`config.mk`:
```
export PLATFORM = ihp-sg13g2
export DESIGN_NAME = hpdcache_mem_req_read_rr_credit_arbiter_flat
export DESIGN_NICKNAME = d
export VERILOG_FILES = /design/src/rtl/hpdcache_mem_req_read_rr_credit_arbiter_pkg.sv /design/src/rtl/hpdcache_mem_req_read_rr_credit_arbiter_if.sv /design/src/rtl/hpdcache_rrarb_lock.sv /design/src/rtl/hpdcache_mem_req_read_rr_credit_arbiter.sv /design/src/flat_wrapper.sv
export SDC_FILE = /design/constraint.sdc
export NUM_CORES = 1
export LEC_CHECK = 0
export BUFFER_PORTS_ARGS = -buffer_cell sg13g2_buf_1
export CAP_MARGIN = 25
export CORE_AREA = 30 30 93 96
export CTS_CLUSTER_SIZE = 6
export DETAILED_ROUTE_END_ITERATION = 12
export DIE_AREA = 0 0 123 126
export GPL_ROUTABILITY_DRIVEN = 1
export PLACE_DENSITY = 0.58
export SYNTH_ARGS = -nofsm -noshare
export SYNTH_HDL_FRONTEND = slang
export SYNTH_SLANG_ARGS = --single-unit
```
`constraint.sdc`:
```
create_clock -name clk_i -period 1.1 [get_ports clk_i]
set_input_delay 0.165 -clock clk_i [delete_from_list [all_inputs] [get_ports clk_i]]
set_output_delay 0.165 -clock clk_i [all_outputs]
set_load 0.02 [all_outputs]
```
`src/rtl/hpdcache_mem_req_read_rr_credit_arbiter_pkg.sv`:
```
// Shared definitions for the credit-limited round-robin read request arbiter.
package hpdcache_mem_req_read_rr_credit_arbiter_pkg;

    typedef enum logic {
        ARB_ST  = 1'b0,
        HOLD_ST = 1'b1
    } arb_state_e;

    // Index width never collapses to zero, even for a single requester.
    function automatic int unsigned idx_width(input int unsigned n);
        return (n > 1) ? $clog2(n) : 1;
    endfunction

    function automatic int unsigned cnt_width(input int unsigned max_out);
        return $clog2(max_out + 1);
    endfunction

endpackage

```
`src/rtl/hpdcache_mem_req_read_rr_credit_arbiter_if.sv`:
```
// Read request channel bundle: N requester-side handshakes plus the single downstream port.
interface hpdcache_mem_req_read_rr_credit_arbiter_if #(
    parameter int unsigned N                  = 2,
    parameter type         hpdcache_mem_req_t = logic
);

    logic [N-1:0]      mem_req_read_valid_i;
    logic [N-1:0]      mem_req_read_ready_o;
    hpdcache_mem_req_t mem_req_read_i [N];
    logic              mem_req_read_ready_i;
    logic              mem_req_read_valid_o;
    hpdcache_mem_req_t mem_req_read_o;

    modport slave (
        input  mem_req_read_valid_i,
        input  mem_req_read_i,
        input  mem_req_read_ready_i,
        output mem_req_read_ready_o,
        output mem_req_read_valid_o,
        output mem_req_read_o
    );

    modport master (
        output mem_req_read_valid_i,
        output mem_req_read_i,
        output mem_req_read_ready_i,
        input  mem_req_read_ready_o,
        input  mem_req_read_valid_o,
        input  mem_req_read_o
    );

endinterface

```
`src/rtl/hpdcache_rrarb_lock.sv`:
```
// Round-robin priority search with a grant lock held while the downstream stalls.
module hpdcache_rrarb_lock
    import hpdcache_mem_req_read_rr_credit_arbiter_pkg::*;
#(
    parameter int unsigned N = 2
) (
    input  logic         clk_i,
    input  logic         rst_i,
    input  logic [N-1:0] req,
    input  logic         ready,
    output logic [N-1:0] gnt_c,
    output logic         valid_c
);

    localparam int unsigned IW = idx_width(N);

    arb_state_e      state_q, state_d;
    logic [IW-1:0]   lock_idx_q, lock_idx_d;
    logic [IW-1:0]   rr_ptr_q, rr_ptr_d;
    logic            search_hit;
    logic [IW-1:0]   search_idx;
    logic [IW-1:0]   gnt_idx;
    int unsigned     j;

    // First requesting index at or after rr_ptr, wrapping modulo N.
    always_comb begin
        search_hit = 1'b0;
        search_idx = '0;
        j          = 0;
        for (int unsigned k = 0; k < N; k++) begin
            j = (32'(rr_ptr_q) + k) % N;
            if (!search_hit && req[IW'(j)]) begin
                search_hit = 1'b1;
                search_idx = IW'(j);
            end
        end
    end

    always_comb begin
        state_d    = state_q;
        lock_idx_d = lock_idx_q;
        rr_ptr_d   = rr_ptr_q;
        valid_c    = 1'b0;
        gnt_idx    = '0;
        gnt_c      = '0;

        case (state_q)
            ARB_ST: begin
                valid_c = search_hit;
                gnt_idx = search_idx;
                if (search_hit && !ready) begin
                    state_d    = HOLD_ST;
                    lock_idx_d = search_idx;
                end
            end
            HOLD_ST: begin
                // Requester must keep its request up, so the grant is simply replayed.
                valid_c = 1'b1;
                gnt_idx = lock_idx_q;
                if (ready) begin
                    state_d = ARB_ST;
                end
            end
            default: state_d = ARB_ST;
        endcase

        for (int unsigned i = 0; i < N; i++) begin
            gnt_c[i] = valid_c && (gnt_idx == IW'(i));
        end

        if (valid_c && ready) begin
            rr_ptr_d = (gnt_idx == IW'(N - 1)) ? '0 : gnt_idx + IW'(1);
        end
    end

    always_ff @(posedge clk_i) begin
        if (rst_i) begin
            state_q    <= ARB_ST;
            lock_idx_q <= '0;
            rr_ptr_q   <= '0;
        end else begin
            state_q    <= state_d;
            lock_idx_q <= lock_idx_d;
            rr_ptr_q   <= rr_ptr_d;
        end
    end

endmodule

```
`src/rtl/hpdcache_mem_req_read_rr_credit_arbiter.sv`:
```
// Memory read request arbiter: round-robin with lock on stall, per-requester outstanding-read credits.
module hpdcache_mem_req_read_rr_credit_arbiter
    import hpdcache_mem_req_read_rr_credit_arbiter_pkg::*;
#(
    parameter int unsigned N                  = 2,
    parameter int unsigned MAX_OUTSTANDING    = 4,
    parameter type         hpdcache_mem_req_t = logic
) (
    input  logic                                   clk_i,
    input  logic                                   rst_i,
    hpdcache_mem_req_read_rr_credit_arbiter_if.slave mem_req,
    output logic [idx_width(N)-1:0]                gnt_index_o,
    input  logic                                   rsp_done_i,
    input  logic [idx_width(N)-1:0]                rsp_index_i,
    output logic [N-1:0]                           credit_full_o,
    output logic                                   credit_err_o
);

    localparam int unsigned IW = idx_width(N);
    localparam int unsigned CW = cnt_width(MAX_OUTSTANDING);

    logic [CW-1:0]     cnt_q [N];
    logic [CW-1:0]     cnt_d [N];
    logic              err_q, err_d;
    logic [N-1:0]      eligible;
    logic [N-1:0]      gnt_oh;
    logic              arb_valid;
    logic              xfer;
    logic [IW-1:0]     gnt_idx;
    hpdcache_mem_req_t sel_req;
    logic              rsp_bad;
    logic              inc, hit, dec;

    // Eligibility only sees registered credits, so a release never reaches the request path.
    always_comb begin
        for (int unsigned i = 0; i < N; i++) begin
            eligible[i] = mem_req.mem_req_read_valid_i[i] && (cnt_q[i] < CW'(MAX_OUTSTANDING));
        end
    end

    hpdcache_rrarb_lock #(
        .N (N)
    ) u_rrarb (
        .clk_i   (clk_i),
        .rst_i   (rst_i),
        .req     (eligible),
        .ready   (mem_req.mem_req_read_ready_i),
        .gnt_c   (gnt_oh),
        .valid_c (arb_valid)
    );

    always_comb begin
        gnt_idx = '0;
        for (int unsigned i = 0; i < N; i++) begin
            if (gnt_oh[i]) begin
                gnt_idx = gnt_idx | IW'(i);
            end
        end
    end

    assign sel_req                      = mem_req.mem_req_read_i[gnt_idx];
    assign xfer                         = arb_valid && mem_req.mem_req_read_ready_i;
    assign mem_req.mem_req_read_valid_o = arb_valid;
    assign mem_req.mem_req_read_o       = sel_req;
    assign mem_req.mem_req_read_ready_o = gnt_oh & {N{mem_req.mem_req_read_ready_i}};
    assign gnt_index_o                  = gnt_idx;
    assign credit_err_o                 = err_q;

    // Credit counters: a release on an empty counter or an unknown index is ignored and flagged.
    always_comb begin
        err_d   = err_q;
        rsp_bad = rsp_done_i && (32'(rsp_index_i) >= N);
        inc     = 1'b0;
        hit     = 1'b0;
        dec     = 1'b0;
        for (int unsigned i = 0; i < N; i++) begin
            cnt_d[i] = cnt_q[i];
            inc      = xfer && gnt_oh[i];
            hit      = rsp_done_i && (rsp_index_i == IW'(i));
            dec      = hit && (cnt_q[i] != '0);
            if (hit && (cnt_q[i] == '0)) begin
                rsp_bad = 1'b1;
            end
            if (inc && !dec) begin
                cnt_d[i] = cnt_q[i] + CW'(1);
            end else if (dec && !inc) begin
                cnt_d[i] = cnt_q[i] - CW'(1);
            end
        end
        if (rsp_bad) begin
            err_d = 1'b1;
        end
    end

    always_comb begin
        for (int unsigned i = 0; i < N; i++) begin
            credit_full_o[i] = (cnt_q[i] == CW'(MAX_OUTSTANDING));
        end
    end

    always_ff @(posedge clk_i) begin
        if (rst_i) begin
            cnt_q <= '{default: '0};
            err_q <= 1'b0;
        end else begin
            cnt_q <= cnt_d;
            err_q <= err_d;
        end
    end

endmodule
```
`src/flat_wrapper.sv`:
```
// flat-port wrapper written by rule: the top's interface ports become plain ports
module hpdcache_mem_req_read_rr_credit_arbiter_flat import hpdcache_mem_req_read_rr_credit_arbiter_pkg::*;
#(
    parameter int unsigned N                  = 2,
    parameter int unsigned MAX_OUTSTANDING    = 4,
    parameter type         hpdcache_mem_req_t = logic
)
  (clk_i, rst_i, gnt_index_o, rsp_done_i, rsp_index_i, credit_full_o, credit_err_o, mem_req_mem_req_read_valid_i, mem_req_mem_req_read_i, mem_req_mem_req_read_ready_i, mem_req_mem_req_read_ready_o, mem_req_mem_req_read_valid_o, mem_req_mem_req_read_o);
  hpdcache_mem_req_read_rr_credit_arbiter_if #(.N(N), .hpdcache_mem_req_t(hpdcache_mem_req_t)) mem_req_i ();
  input  logic clk_i;
  input  logic rst_i;
  output logic [idx_width(N)-1:0] gnt_index_o;
  input  logic rsp_done_i;
  input  logic [idx_width(N)-1:0] rsp_index_i;
  output logic [N-1:0] credit_full_o;
  output logic credit_err_o;
  input wire logic [$bits(mem_req_i.mem_req_read_valid_i)-1:0] mem_req_mem_req_read_valid_i;
  input wire logic [$bits(mem_req_i.mem_req_read_i)-1:0] mem_req_mem_req_read_i;
  input wire logic [$bits(mem_req_i.mem_req_read_ready_i)-1:0] mem_req_mem_req_read_ready_i;
  output wire logic [$bits(mem_req_i.mem_req_read_ready_o)-1:0] mem_req_mem_req_read_ready_o;
  output wire logic [$bits(mem_req_i.mem_req_read_valid_o)-1:0] mem_req_mem_req_read_valid_o;
  output wire logic [$bits(mem_req_i.mem_req_read_o)-1:0] mem_req_mem_req_read_o;
  assign mem_req_i.mem_req_read_valid_i = mem_req_mem_req_read_valid_i;
  assign mem_req_i.mem_req_read_i = {>>{mem_req_mem_req_read_i}};
  assign mem_req_i.mem_req_read_ready_i = mem_req_mem_req_read_ready_i;
  assign mem_req_mem_req_read_ready_o = mem_req_i.mem_req_read_ready_o;
  assign mem_req_mem_req_read_valid_o = mem_req_i.mem_req_read_valid_o;
  assign mem_req_mem_req_read_o = mem_req_i.mem_req_read_o;
  hpdcache_mem_req_read_rr_credit_arbiter #(.N(N), .MAX_OUTSTANDING(MAX_OUTSTANDING), .hpdcache_mem_req_t(hpdcache_mem_req_t)) u_core (.clk_i(clk_i), .rst_i(rst_i), .mem_req(mem_req_i), .gnt_index_o(gnt_index_o), .rsp_done_i(rsp_done_i), .rsp_index_i(rsp_index_i), .credit_full_o(credit_full_o), .credit_err_o(credit_err_o));
endmodule
```
`ihp-sg13g2_excerpts/config.mk`:
```
# From ihp-sg13g2/config.mk (excerpt)
# A value set with ?= is a default, which the design's own settings replace.
export DONT_USE_CELLS += \
sg13g2_lgcp_1 \
sg13g2_sighold \
sg13g2_slgcp_1 \
sg13g2_dfrbp_2
export MIN_ROUTING_LAYER    ?= Metal2
export MAX_ROUTING_LAYER    ?= Metal5
```
`ihp-sg13g2_excerpts/tech.lef`:
```
# From ihp-sg13g2/lef/sg13g2_tech.lef (excerpt)
LAYER Metal2
  TYPE ROUTING ;
  DIRECTION VERTICAL ;
  PITCH 0.48 ;
  WIDTH 0.20 ;
END Metal2
LAYER Metal3
  TYPE ROUTING ;
  DIRECTION HORIZONTAL ;
  PITCH 0.42 ;
  WIDTH 0.20 ;
END Metal3
LAYER Metal4
  TYPE ROUTING ;
  DIRECTION VERTICAL ;
  PITCH 0.48 ;
  WIDTH 0.20 ;
END Metal4
LAYER Metal5
  TYPE ROUTING ;
  DIRECTION HORIZONTAL ;
  PITCH 0.42 ;
  WIDTH 0.20 ;
END Metal5
# From ihp-sg13g2/lef/sg13g2_stdcell.lef (excerpt)
SITE CoreSite
  CLASS CORE ;
  SIZE 0.48 BY 3.78 ;
END CoreSite
```
`ihp-sg13g2_excerpts/setRC.tcl`:
```
# From ihp-sg13g2/setRC.tcl (excerpt)
# Resistance in kohm and capacitance in pF, per um of wire. Final timing uses extracted values instead.
set_layer_rc -layer Metal2 -resistance 2.53519E-03 -capacitance 1.69121E-04
set_layer_rc -layer Metal3 -resistance 1.54329E-03 -capacitance 1.82832E-04
set_layer_rc -layer Metal4 -resistance 6.31424E-04 -capacitance 1.66454E-04
set_layer_rc -layer Metal5 -resistance 6.84051E-04 -capacitance 8.57431E-05
set_wire_rc -signal -resistance 2.07259E-03 -capacitance 1.73072E-04
set_wire_rc -clock -resistance 2.48603E-03 -capacitance 1.44812E-04
```
`ihp-sg13g2_excerpts/cells.lib`:
```
/* Excerpt of the cell library that the flow read, with its values unchanged. Cells: for some kinds
   of gate, the type with the most instances after synthesis of run 1. Some cells of the worst setup
   path after layout of run 1 are included. Some of that path's arcs have their delay table, with
   only the index points near the path's slews and loads. Of an arc's conditions, only those that
   set its delay on the path are kept. Other cells, attributes and tables are omitted. */
/* ihp-sg13g2/lib/sg13g2_stdcell_typ_1p20V_25C.lib */
library (sg13g2_stdcell_typ_1p20V_25C) {
  delay_model : table_lookup;
  capacitive_load_unit (1,pf);
  leakage_power_unit : "1pW";
  time_unit : "1ns";
  voltage_unit : "1V";
  nom_temperature : 25;
  nom_voltage : 1.2;
  operating_conditions (sg13g2_stdcell_typ_1p20V_25C) {
    process : 1;
    temperature : 25;
    voltage : 1.2;
  }
  lu_table_template (TIMING_DELAY_7x7ds1) {
    variable_1 : input_net_transition;
    variable_2 : total_output_net_capacitance;
  }
  cell (sg13g2_a22oi_1) {
    area : 10.8486;
    pin (Y) {
      direction : "output";
      function : "!((A1*A2)+(B1*B2))";
      max_capacitance : 0.3;
      timing () {
        related_pin : "B2";
        timing_sense : negative_unate;
        timing_type : combinational;
        when : "(A1 * !A2)";
        cell_rise (TIMING_DELAY_7x7ds1) {
          index_1 ("0.0186, 0.0966");
          index_2 ("0.001, 0.0234");
          values ( \
            "0.0488768, 0.181292", \
            "0.0767183, 0.216653" \
          );
        }
      }
    }
    pin (A1) {
      direction : "input";
      capacitance : 0.00310361;
    }
    pin (A2) {
      direction : "input";
      capacitance : 0.00309569;
    }
    pin (B1) {
      direction : "input";
      capacitance : 0.00303787;
    }
    pin (B2) {
      direction : "input";
      capacitance : 0.00301539;
    }
  }
  cell (sg13g2_buf_1) {
    area : 7.2576;
    pin (X) {
      direction : "output";
      function : "A";
      max_capacitance : 0.3;
      timing () {
        related_pin : "A";
        timing_sense : positive_unate;
        timing_type : combinational;
        cell_fall (TIMING_DELAY_7x7ds1) {
          index_1 ("0.0186, 0.0966");
          index_2 ("0.001, 0.0234");
          values ( \
            "0.0526983, 0.107891", \
            "0.0854813, 0.142136" \
          );
        }
      }
    }
    pin (A) {
      direction : "input";
      capacitance : 0.00226339;
    }
  }
  cell (sg13g2_dfrbpq_1) {
    area : 48.9888;
    cell_leakage_power : 510.516;
    pin (Q) {
      direction : "output";
      function : "IQ";
      max_capacitance : 0.3;
    }
    pin (CLK) {
      direction : "input";
      capacitance : 0.00276968;
    }
    pin (D) {
      direction : "input";
      capacitance : 0.00141962;
    }
    pin (RESET_B) {
      direction : "input";
      capacitance : 0.00508666;
    }
    ff (IQ,IQN) {
      clear : "RESET_B'";
      clocked_on : "CLK";
      next_state : "D";
    }
  }
  cell (sg13g2_dfrbpq_2) {
    area : 50.8032;
    pin (Q) {
      direction : "output";
      function : "IQ";
      max_capacitance : 0.6;
      timing () {
        related_pin : "CLK";
        timing_sense : non_unate;
        timing_type : rising_edge;
        cell_fall (TIMING_DELAY_7x7ds1) {
          index_1 ("0.0186, 0.0966");
          index_2 ("0.001, 0.0468, 0.078");
          values ( \
            "0.166796, 0.229169, 0.264228", \
            "0.204373, 0.266674, 0.301771" \
          );
        }
      }
    }
    pin (CLK) {
      direction : "input";
      capacitance : 0.00277906;
    }
    pin (D) {
      direction : "input";
      capacitance : 0.00142328;
    }
    pin (RESET_B) {
      direction : "input";
      capacitance : 0.00513072;
    }
    ff (IQ,IQN) {
      clear : "RESET_B'";
      clocked_on : "CLK";
      next_state : "D";
    }
  }
  cell (sg13g2_mux2_1) {
    area : 18.144;
    cell_leakage_power : 246.339;
    pin (X) {
      direction : "output";
      function : "(!S*A0)+(S*A1)";
      max_capacitance : 0.3;
      timing () {
        related_pin : "S";
        timing_sense : negative_unate;
        timing_type : combinational;
        when : "(A0 * !A1)";
        cell_fall (TIMING_DELAY_7x7ds1) {
          index_1 ("0.0966, 0.174");
          index_2 ("0.001, 0.0234, 0.039");
          values ( \
            "0.171992, 0.237997, 0.274246", \
            "0.193266, 0.259153, 0.295551" \
          );
        }
      }
    }
    pin (A0) {
      direction : "input";
      capacitance : 0.00278055;
    }
    pin (A1) {
      direction : "input";
      capacitance : 0.00288461;
    }
    pin (S) {
      direction : "input";
      capacitance : 0.00505031;
    }
  }
  cell (sg13g2_nand2_1) {
    area : 7.2576;
    cell_leakage_power : 81.2456;
    pin (Y) {
      direction : "output";
      function : "!(A*B)";
      max_capacitance : 0.3;
    }
    pin (A) {
      direction : "input";
      capacitance : 0.00288593;
    }
    pin (B) {
      direction : "input";
      capacitance : 0.00297812;
    }
  }
  cell (sg13g2_nand2b_1) {
    area : 9.072;
    pin (Y) {
      direction : "output";
      function : "!(!A_N*B)";
      max_capacitance : 0.3;
      timing () {
        related_pin : "A_N";
        timing_sense : positive_unate;
        timing_type : combinational;
        cell_fall (TIMING_DELAY_7x7ds1) {
          index_1 ("0.0186, 0.0966");
          index_2 ("0.001, 0.0234, 0.039");
          values ( \
            "0.0626503, 0.158686, 0.222765", \
            "0.0948581, 0.191487, 0.25572" \
          );
        }
      }
    }
    pin (A_N) {
      direction : "input";
      capacitance : 0.00224218;
    }
    pin (B) {
      direction : "input";
      capacitance : 0.00302537;
    }
  }
  cell (sg13g2_nor2_1) {
    area : 7.2576;
    cell_leakage_power : 82.9235;
    pin (Y) {
      direction : "output";
      function : "!(A+B)";
      max_capacitance : 0.3;
    }
    pin (A) {
      direction : "input";
      capacitance : 0.00304068;
    }
    pin (B) {
      direction : "input";
      capacitance : 0.00291906;
    }
  }
  cell (sg13g2_o21ai_1) {
    area : 9.072;
    pin (Y) {
      direction : "output";
      function : "!((A1+A2)*B1)";
      max_capacitance : 0.3;
      timing () {
        related_pin : "A2";
        timing_sense : negative_unate;
        timing_type : combinational;
        cell_fall (TIMING_DELAY_7x7ds1) {
          index_1 ("0.0966, 0.174");
          index_2 ("0.001, 0.0234, 0.039");
          values ( \
            "0.0625656, 0.168741, 0.233757", \
            "0.0752713, 0.197652, 0.26575" \
          );
        }
      }
    }
    pin (A1) {
      direction : "input";
      capacitance : 0.00337155;
    }
    pin (A2) {
      direction : "input";
      capacitance : 0.0033406;
    }
    pin (B1) {
      direction : "input";
      capacitance : 0.00320963;
    }
  }
  cell (sg13g2_or2_2) {
    area : 10.8864;
    pin (X) {
      direction : "output";
      function : "(A+B)";
      max_capacitance : 0.6;
      timing () {
        related_pin : "B";
        timing_sense : positive_unate;
        timing_type : combinational;
        cell_fall (TIMING_DELAY_7x7ds1) {
          index_1 ("0.0186, 0.0966");
          index_2 ("0.001, 0.0468");
          values ( \
            "0.114227, 0.192783", \
            "0.148559, 0.22736" \
          );
        }
      }
    }
    pin (A) {
      direction : "input";
      capacitance : 0.00245609;
    }
    pin (B) {
      direction : "input";
      capacitance : 0.00228363;
    }
  }
}
```
Cells and area after synthesis of run 1, for the excerpt's cell types
{ "synth_cells_by_type": {"columns": ["cell_type", "count", "total_area_um2"], "rows": [
  ["nor2_1", 12, 87.1],
  ["dfrbpq_1", 10, 489.9],
  ["mux2_1", 7, 127.0],
  ["nand2_1", 6, 43.5],
  ["nand2b_1", 4, 36.3],
  ["o21ai_1", 3, 27.2],
  ["or2_2", 2, 21.8],
  ["a22oi_1", 2, 21.7],
  ["buf_1", 1, 7.3],
  ["other types (10)", 30, 293.9],
  ["all cells", 77, 1155.7]
]} }

Worst setup path after layout of run 1, arc by arc
With extracted wires. A load is pins plus wire; the timer also models wire resistance, so a delay can differ from the table's value at that load.
{ "layout_launch": {"path_kind": "reg2reg", "launch_clock_arrival_ns": 0.1635} }
{ "layout_path_arcs": {"columns": ["cell_type", "pins", "edge_in_out", "wire_delay_in_ns", "input_transition_ns", "load_cap_pF", "arc_delay_ns", "out_arrival_ns"], "rows": [
  ["dfrbpq_2", "CLK -> Q", "rise -> fall", 0.0000, 0.0622, 0.0059, 0.1945, 0.3580],
  ["nand2b_1", "A_N -> Y", "fall -> fall", 0.0000, 0.0238, 0.0046, 0.0800, 0.4380],
  ["o21ai_1", "A2 -> Y", "fall -> rise", 0.0000, 0.0411, 0.0078, 0.1151, 0.5532],
  ["o21ai_1", "A2 -> Y", "rise -> fall", 0.0001, 0.1105, 0.0064, 0.0909, 0.6442],
  ["buf_2", "A -> X", "fall -> fall", 0.0000, 0.0600, 0.0179, 0.1031, 0.7474],
  ["or2_2", "B -> X", "fall -> fall", 0.0001, 0.0401, 0.0168, 0.1507, 0.8982],
  ["buf_1", "A -> X", "fall -> fall", 0.0001, 0.0520, 0.0061, 0.0794, 0.9778],
  ["a22oi_1", "B2 -> Y", "fall -> rise", 0.0001, 0.0291, 0.0072, 0.0894, 1.0673],
  ["mux2_1", "S -> X", "rise -> fall", 0.0001, 0.0991, 0.0017, 0.1748, 1.2422]
]} }
{ "layout_capture": {"t_arrival_ns": 1.2422, "required_ns": 1.1573, "path_slack_ns": -0.0848} }

==> flow_summary.yaml, run 1 <==
pwr:
  p_leak_nw: 150
  finalPower_w: 0.000999
  clkPwrFrac: 0.147
  p_switching_w: 0.000234
  ir_drop_v: 0.00282
  switching_share: 0.234
  pwr_density_cell_mw_per_mm2: 614
  p_int_w: 0.000765
  p_seq_frac: 0.567
  power_frac_comb: 0.286
final_layout:
  nets: 140
  final_util: 0.406
  final_common_cell: "buf_1"
  n_antenna_cell: 0
  drive_gt1_frac: 0.146
  syn2layout_area_growth_pct: 40.8
  most-common-layout-cells: "buf_1 (35), nor2_1 (12), tiehi (10)"
  final_cell_count_no_fill: 130
clock_tree:
  numCtsBuffers: 3
  cts.sinks: 10
  clk_latency_ns: 0.16
  clock_path_buffers: 2
  tritoncts: "built"
  path_clk_slew_ns: 0.06
  clock-root-buffer: "buf_2"
  hold_buffers: 0
  htreeDepth: 1
logic_synthesis:
  syn_avg_cell_area_um2: 15.0
  yosysUniqueCellTypes: 19
  syn_inst: 77
  synthSimpleGateAreaFrac: 0.327
  yosysWarnings: 1
  synthXorXnorAreaFrac: 0.0377
  synth_compound_area_frac: 0.0580
  synthesis.area_mm2: 0.00116
  yosysSeqAreaShare: 0.424
  synth_comb_area_leader: "simple AND/OR/NAND/NOR gates"
  muxShareOfSynthArea: 0.127
  synth_seq_cells: 10
floorplanning:
  start_util: 0.288
  die-area_mm2: 0.0155
  ios: 17
  num_tap_cells: 0
  dieHeight_um: 126
  rows: 17
  die-width_um: 123
  core_area_mm2: 0.00401
sta:
  slew_headroom: 0.932
  worst_slack_ns: -0.0848
  skew_ns: 0.000531
  max_freq_mhz: 844
  setup_tns_ns: -0.513
  finalHoldViolCount: 0
  period_share: 1.08
  finalSetupViolations: 7
  drv_fanout: 0
  tightestPinTransition_ns: 0.171
  hold_ws_ns: 0.166
  min_period_ns: 1.18
  slew_viol_final: 0
  rsz0062_at_grt: "yes"
routing:
  drc: 0
  post_drt_wl_per_cell_um: 19.6
  first_pass_iters: 3
  drtIter0Drc: 32
  routed_wirelength_um: 2550
  vias: 628
  post_drt_via_cell_ratio: 4.83
  postRouteAntennaNets: 0
setup_path:
  start_kind: "register"
  path_buf_inv: 2
  cpPeakStageDelay_ns: 0.19
  crit_chain: "nand2b_1 -> o21ai_1 -> o21ai_1 -> buf_2 -> or2_2 -> buf_1 -> a22oi_1 -> mux2_1"
  path_class: "register to register"
  cp.arrival_ns: 1.24
  worstPathRequired_ns: 1.16
  crit_family: "compound AO/OA/AOI/OAI gates"
  cp_common_cell: "o21ai_1"
  end_kind: "register"
  cp_slowest_cell: "dfrbpq_2"
  critPathMaxFanout: 4
job:
  cap_violations: 0
worst_hold_path:
  min_path_type: "primary input to register"
place:
  dpl.hpwl_um: 1970
  dpl.cell_count: 115
  io_buffer_count: 16
  routabilityCongestion: 0.513
global_route:
  grt_pass1_vias: 678
  grt_overflow: 0
  antenna_found_initial: 0
  grt_max_degree: 9
  grt_pass1_wl_um: 4130
  grt_usage: 0.0236
run_status:
  violations: "setup timing"
  status: "finished with violations"
worst reg2reg max path, stage delays in order (launching register included):
cell and delay [ns]:
dfrbpq_2 0.19, nand2b_1 0.08, o21ai_1 0.12, o21ai_1 0.09
buf_2 0.10, or2_2 0.15, buf_1 0.08, a22oi_1 0.09
mux2_1 0.17
power groups by stage:
| stage | clock (W) | sequential, W | combinational [W] |
|---|---|---|---|
| after detailed placement | 0 | 0.000575 | 0.000242 |
| after floorplan | 0 | 0.000581 | 0.000156 |
| after global placement | 0 | 0.000574 | 0.000236 |
| final | 0.000147 | 0.000566 | 0.000286 |
| after global routing | 0.000170 | 0.000569 | 0.000321 |
| after CTS | 0.000155 | 0.000566 | 0.000283 |
metal layers:
layer	up-vias	GRT usage	wire length (µm)
Metal5	-	0	0
Metal4	0	0	0
Metal3	0	0.0387	1220
Metal2	271	0.0583	1330
Metal1	357	-	-
state kept, by name (all words and copies together) (netlist names):
register and cells:
u_core.cnt_q 6, u_core.u_rrarb.state_q 1, u_core.u_rrarb.rr_ptr_q 1, u_core.credit_err_o 1, u_core.u_rrarb.lock_idx_q 1
repair_timing:
action | 4_1_cts | 5_1_grt
setup buffers | 7 | 5
pin swaps | 3 | 2
gates resized for setup | 13 | 1
endpoints found under the setup margin | 7 | 12
hold endpoints to repair | 0 | 0
logic make-up after synthesis:
logic type | after synthesis
AND/OR/NAND/NOR | 44
buffers and inverters | 4
XOR/XNOR | 3
multiplexers | 8
AO/OA/AOI/OAI | 7
other | 1
flip-flops | 10
per-stage QoR:
stage / setup WS [ns] / instance area (µm²)
floorplan: -0.272 / 1220
global placement: -0.0552 / 1430
detailed placement: -0.0673 / 1430
CTS: -0.119 / 1590
global route: -0.182 / 1630
finish: -0.0848 / 1630
cells in the mapped netlist, drive strengths merged:
cell type,instances,area [µm²]
inv,3,16.3
nor2,12,87.1
o21ai,3,27.2
and2,2,18.1
tiehi,1,7.26
mux2,8,147
nand3,1,9.07
or2,2,21.8
buf,1,7.26
nand2,6,43.5
a22oi,2,21.7
nor2b,9,88.9
dfrbpq,10,490
a21oi,2,18.1
xnor2,3,43.5
nor3,8,72.6
nand2b,4,36.3
final timing paths:
kind	from	slack, ns	endpoint	depth (start not counted)
worst max-delay path	u_core.cnt_q[5]	-0.08	u_core.cnt_q[4]	8
worst min-delay path	mem_req_mem_req_read_ready_i	0.17	u_core.u_rrarb.state_q	2
worst max register to register	u_core.cnt_q[5]	-0.08	u_core.cnt_q[4]	8
worst min register to register	u_core.credit_err_o	0.29	u_core.credit_err_o	2
final cells by class:
| cell class | count | area, µm² |
|---|---|---|
| fillers | 285 | 2380 |
| multi-input cells | 62 | 640 |
| flip-flops and latches | 10 | 494 |
| repair buffers | 41 | 368 |
| tie cells | 10 | 72.6 |
| clock buffers | 4 | 34.5 |
| inverters | 3 | 18.1 |
Note: power is estimated with default switching activity, not from simulation.
==> run 2: changes to the inputs <==
Settings changed: PLACE_DENSITY 0.58 to 0.6, SYNTH_HIERARCHICAL set to 1.
==> flow_summary.yaml, run 2 <==
run_status:
  status: "finished with violations"
  violations: "setup timing"
clock_tree:
  path_clk_slew_ns: 0.06
  clock-root-buffer: "buf_2"
  htreeDepth: 1
  clock_path_buffers: 2
  numCtsBuffers: 3
  hold_buffers: 0
  tritoncts: "built"
  clk_latency_ns: 0.16
  cts.sinks: 10
setup_path:
  rrSetupSlack_ns: -0.07
  r2r-end: "u_core/cnt_q[2]"
  end_kind: "output port"
  start_kind: "register"
  cp.arrival_ns: 1.03
  r2r-start: "u_core/cnt_q[2]"
  critPathMaxFanout: 4
  worstPathRequired_ns: 0.94
  reg2regPathDepth: 8
  path_class: "register to output port"
sta:
  drv_fanout: 0
  min_period_ns: 1.20
  tightestPinTransition_ns: 0.160
  period_share: 1.09
  skew_ns: 0.00199
  worst_slack_ns: -0.0968
  finalSetupViolations: 8
  slew_viol_final: 0
  finalHoldViolCount: 0
  max_freq_mhz: 836
  slew_headroom: 0.936
  rsz0062_at_grt: "yes"
floorplanning:
  dieHeight_um: 126
  num_tap_cells: 0
  core_area_mm2: 0.00401
  die-width_um: 123
  ios: 17
  die-area_mm2: 0.0155
  rows: 17
  start_util: 0.308
logic_synthesis:
  syn_inst: 81
  yosysUniqueCellTypes: 29
  yosysSeqAreaShare: 0.396
  syn_avg_cell_area_um2: 15.3
  yosysWarnings: 5
  synth_seq_cells: 10
  synthesis.area_mm2: 0.00124
  synth_area_leader_cell: "dfrbpq_1"
  yosysTopAreaCellShare: 0.396
  netlist_top_cells_area: "dfrbpq_1 (40%), nor2_1 (5.3%), nor3_1 (4.4%), a21oi_1 (3.7%), nand3_1 (3.7%)"
  synth_most_common_cell: "dfrbpq_1"
  synth_common_cells: "dfrbpq_1 (10), nor2_1 (9), inv_1 (6), nor3_1 (6)"
  ys.flop_type: "dfrbpq_1"
pwr:
  pwr_density_cell_mw_per_mm2: 493
  ir_drop_v: 0.00192
  p_leak_nw: 149
  finalPower_w: 0.000858
place:
  dpl.hpwl_um: 2170
  io_buffer_count: 16
  place_area_mm2: 0.00154
  routabilityCongestion: 0.510
  pre_cts_slack_ns: -0.137
worst_hold_path:
  min_path_type: "primary input to register"
  hp-start: "mem_req_mem_req_read_ready_i"
  holdPathStages: 2
  worst_hold_path.endpoint: "u_core/u_rrarb/state_q"
global_route:
  grt_overflow: 0
  grt_pass1_vias: 667
  grt_max_degree: 9
  grt_pass1_wl_um: 4150
  antenna_found_initial: 0
  grt_usage: 0.0243
routing:
  first_pass_iters: 2
  post_drt_via_cell_ratio: 5.27
  post_drt_wl_per_cell_um: 20.7
  vias: 690
  routed_wirelength_um: 2720
  drtIter0Drc: 25
  postRouteAntennaNets: 0
  drc: 0
final_layout:
  syn2layout_area_growth_pct: 40.7
  fin_area_mm2: 0.00174
  most-common-layout-cells: "buf_1 (30), tiehi (10), dfrbpq_1 (8)"
  n_antenna_cell: 0
  drive_gt1_frac: 0.260
  final_common_cell: "buf_1"
  nets: 141
  largest_register_ffs: 6
  regMostFlops: "u_core/cnt_q"
job:
  cap_violations: 0
## run 2: worst max-delay path by stage
stage | depth (start not counted) | slack, ns | from | to
final | 6 | -0.1 | u_core/cnt_q[2] | mem_req_mem_req_read_o
after global routing | 8 | -0.18 | u_core/cnt_q[2] | u_core/cnt_q[2]
after CTS | 6 | -0.11 | u_core/cnt_q[2] | mem_req_mem_req_read_o
after detailed placement | 9 | -0.14 | mem_req_mem_req_read_valid_i[0] | u_core/cnt_q[5]
after global placement | 9 | -0.11 | mem_req_mem_req_read_valid_i[0] | u_core/cnt_q[5]
after floorplan | 8 | -0.09 | mem_req_mem_req_read_valid_i[0] | u_core/cnt_q[5]
## run 2: stage by stage
stage          utilization  setup TNS, ns  hold slack [ns]  std cells
2_1_floorplan            -         -0.261            0.215         89
3_3_place_gp         0.384         -0.546            0.273        119
3_5_place_dp         0.384         -0.668            0.287        119
5_1_grt              0.433          -1.22            0.242        131
6_report             0.433         -0.490            0.234        131
4_1_cts              0.418         -0.686            0.232        129
## run 2: power breakdown
part           internal [W]  switching [W]  total, W
clock network     0.0000644      0.0000777  0.000142
logic             0.0000982      0.0000830  0.000181
registers          0.000519      0.0000154  0.000534
total              0.000681       0.000176  0.000858
## run 2: cell families (layout without fill, tap and decap cells)
family,after synthesis,in the layout,share of synthesized area
and+or+nand+nor,45,45,0.374
buffers and inverters,6,48,0.0264
muxes,3,3,0.0455
other,2,10,0.0117
xor gates and xnor gates,4,4,0.0470
DFF,10,10,0.396
AOI/OAI and AO/OA,11,11,0.0984
## run 2: critical path, cell delays in order (launching register included)
cell      delay (ns)
dfrbpq_2        0.20
nor2b_2         0.06
nor2b_2         0.11
a21o_2          0.15
buf_8           0.08
mux2_2          0.18
buf_8           0.09
## run 2: final cells by class
| type | instances | area [µm²] |
|---|---|---|
| fill | 256 | 2270 |
| multi-input combinational | 63 | 738 |
| sequential | 10 | 494 |
| timing repair buffer | 38 | 365 |
| tie | 10 | 72.6 |
| clock buffer | 4 | 34.5 |
| inverter | 6 | 34.5 |
## run 2: per-layer routing
layer	part of all wire	wire, µm	global-route usage
Metal2	0.59	1600	0.0678
Metal3	0.41	1110	0.0338
Metal4	0.0033	9	0
Metal5	0	0	0
## run 2: what timing repair did
action | in CTS | in global routing
setup buffers | 6 | 3
gates resized for setup | 11 | 8
setup endpoints to repair | 8 | 11
pin swaps | 8 | 12
==> run 3: changes to the inputs <==
Settings changed: PLACE_DENSITY 0.6 to 0.55.
==> flow_summary.yaml, run 3 (synthesis results as in run 2) <==
pwr:
  p_leak_nw: 149
  pwr_density_cell_mw_per_mm2: 499
  ir_drop_v: 0.00343
clock_tree:
  clock-root-buffer: "buf_2"
  clk_latency_ns: 0.16
  numCtsBuffers: 3
  clock_path_buffers: 2
  tritoncts: "built"
  htreeDepth: 1
  cts.sinks: 10
  path_clk_slew_ns: 0.07
floorplanning:
  die-width_um: 123
  start_util: 0.308
  rows: 17
  die-area_mm2: 0.0155
  num_tap_cells: 0
  ios: 17
  core_area_mm2: 0.00401
  dieHeight_um: 126
sta:
  min_period_ns: 1.20
  period_share: 1.09
  slew_viol_final: 0
  slew_headroom: 0.935
  finalSetupViolations: 9
  rsz0062_at_grt: "yes"
  tightestPinTransition_ns: 0.163
  setup_tns_ns: -0.386
  skew_ns: 0.00595
  finalHoldViolCount: 0
  worst_slack_ns: -0.0984
  max_freq_mhz: 834
  hold_ws_ns: 0.225
  drv_fanout: 0
final_layout:
  most-common-layout-cells: "buf_1 (31), buf_2 (10), tiehi (10)"
  syn2layout_area_growth_pct: 37.4
  largest_register_ffs: 6
  regMostFlops: "u_core/cnt_q"
  nets: 142
  drive_gt1_frac: 0.250
  final_common_cell: "buf_1"
  n_antenna_cell: 0
setup_path:
  end_kind: "output port"
  start_kind: "register"
  path_class: "register to output port"
  critPathMaxFanout: 5
  cp.arrival_ns: 1.03
  worstPathRequired_ns: 0.94
routing:
  vias: 702
  postRouteAntennaNets: 0
  drc: 0
  post_drt_via_cell_ratio: 5.32
  post_drt_wl_per_cell_um: 19.8
  drtIter0Drc: 30
  first_pass_iters: 4
  routed_wirelength_um: 2620
place:
  dpl.hpwl_um: 2080
  io_buffer_count: 16
  routabilityCongestion: 0.500
worst_hold_path:
  min_path_type: "primary input to register"
global_route:
  grt_overflow: 0
  grt_pass1_vias: 697
  antenna_found_initial: 0
  grt_usage: 0.0244
  grt_pass1_wl_um: 4200
  grt_max_degree: 9
run_status:
  status: "finished with violations"
  violations: "setup timing"
job:
  cap_violations: 0
==> run 3: changes by cell type in the layout (fill, tap and decap cells not counted) <==
cell | previous run | this run
nor2_1 | 7 | 8
buf_1 | 30 | 31
buf_2 | 7 | 10
nor2_2 | 2 | 1
buf_8 | 5 | 2
==> run 3: path summary, 6_finish.rpt <==
check | depth (start not counted) | slack [ns] | from | end
worst max-delay path | 6 | -0.1 | u_core/cnt_q[2] | mem_req_mem_req_read_o
worst min register to register | 2 | 0.30 | u_core/credit_err_o | u_core/credit_err_o
worst min-delay path | 2 | 0.22 | mem_req_mem_req_read_ready_i | u_core/u_rrarb/state_q
worst max register to register | 8 | -0.06 | u_core/cnt_q[5] | u_core/cnt_q[5]
==> run 3: layout make-up <==
type                            instances  area, µm²
Inverter                                6       34.5
Sequential cell                        10        494
Clock buffer                            4       34.5
Fill cell                             264       2310
Tie cell                               10       72.6
Multi-Input combinational cell         63        735
Timing Repair Buffer                   39        328
==> run 3: power breakdown <==
group          switching (W)  internal, W
registers          0.0000155     0.000518
logic              0.0000805    0.0000877
clock network      0.0000805    0.0000645
==> run 3: metrics by stage <==
stage	area, µm²	instances	worst slack [ns]	util	total power (W)
after floorplan	1320	89	-0.0890	-	0.000638
after global placement	1560	122	-0.110	0.389	0.000690
after detailed placement	1560	122	-0.139	0.389	0.000693
after CTS	1690	132	-0.114	0.420	0.000855
after global routing	1700	132	-0.152	0.424	0.000884
final	1700	132	-0.0984	0.424	0.000847
==> run 3: timing repair <==
action | CTS | global route
setup buffers | 8 | 1
hold buffers | 0 | 0
hold endpoints to repair | 0 | 0
resized for setup | 9 | 6
setup endpoints to repair | 8 | 12
pin swaps | 7 | 6
==> run 3: per-layer routing <==
metal | routed length [µm] | GRT usage | vias to the layer above
Metal5 | 0 | 0 | -
Metal4 | 13 | 0 | 0
Metal3 | 1120 | 0.0342 | 8
Metal2 | 1490 | 0.0675 | 311
Metal1 | - | - | 383
==> run 3: critical path, cell delays in order (launching register included) <==
cell and delay [ns]:
dfrbpq_2 0.20, nor2b_2 0.06, nor2b_2 0.12, a21o_2 0.14, buf_2 0.09, mux2_2 0.18, buf_8 0.08
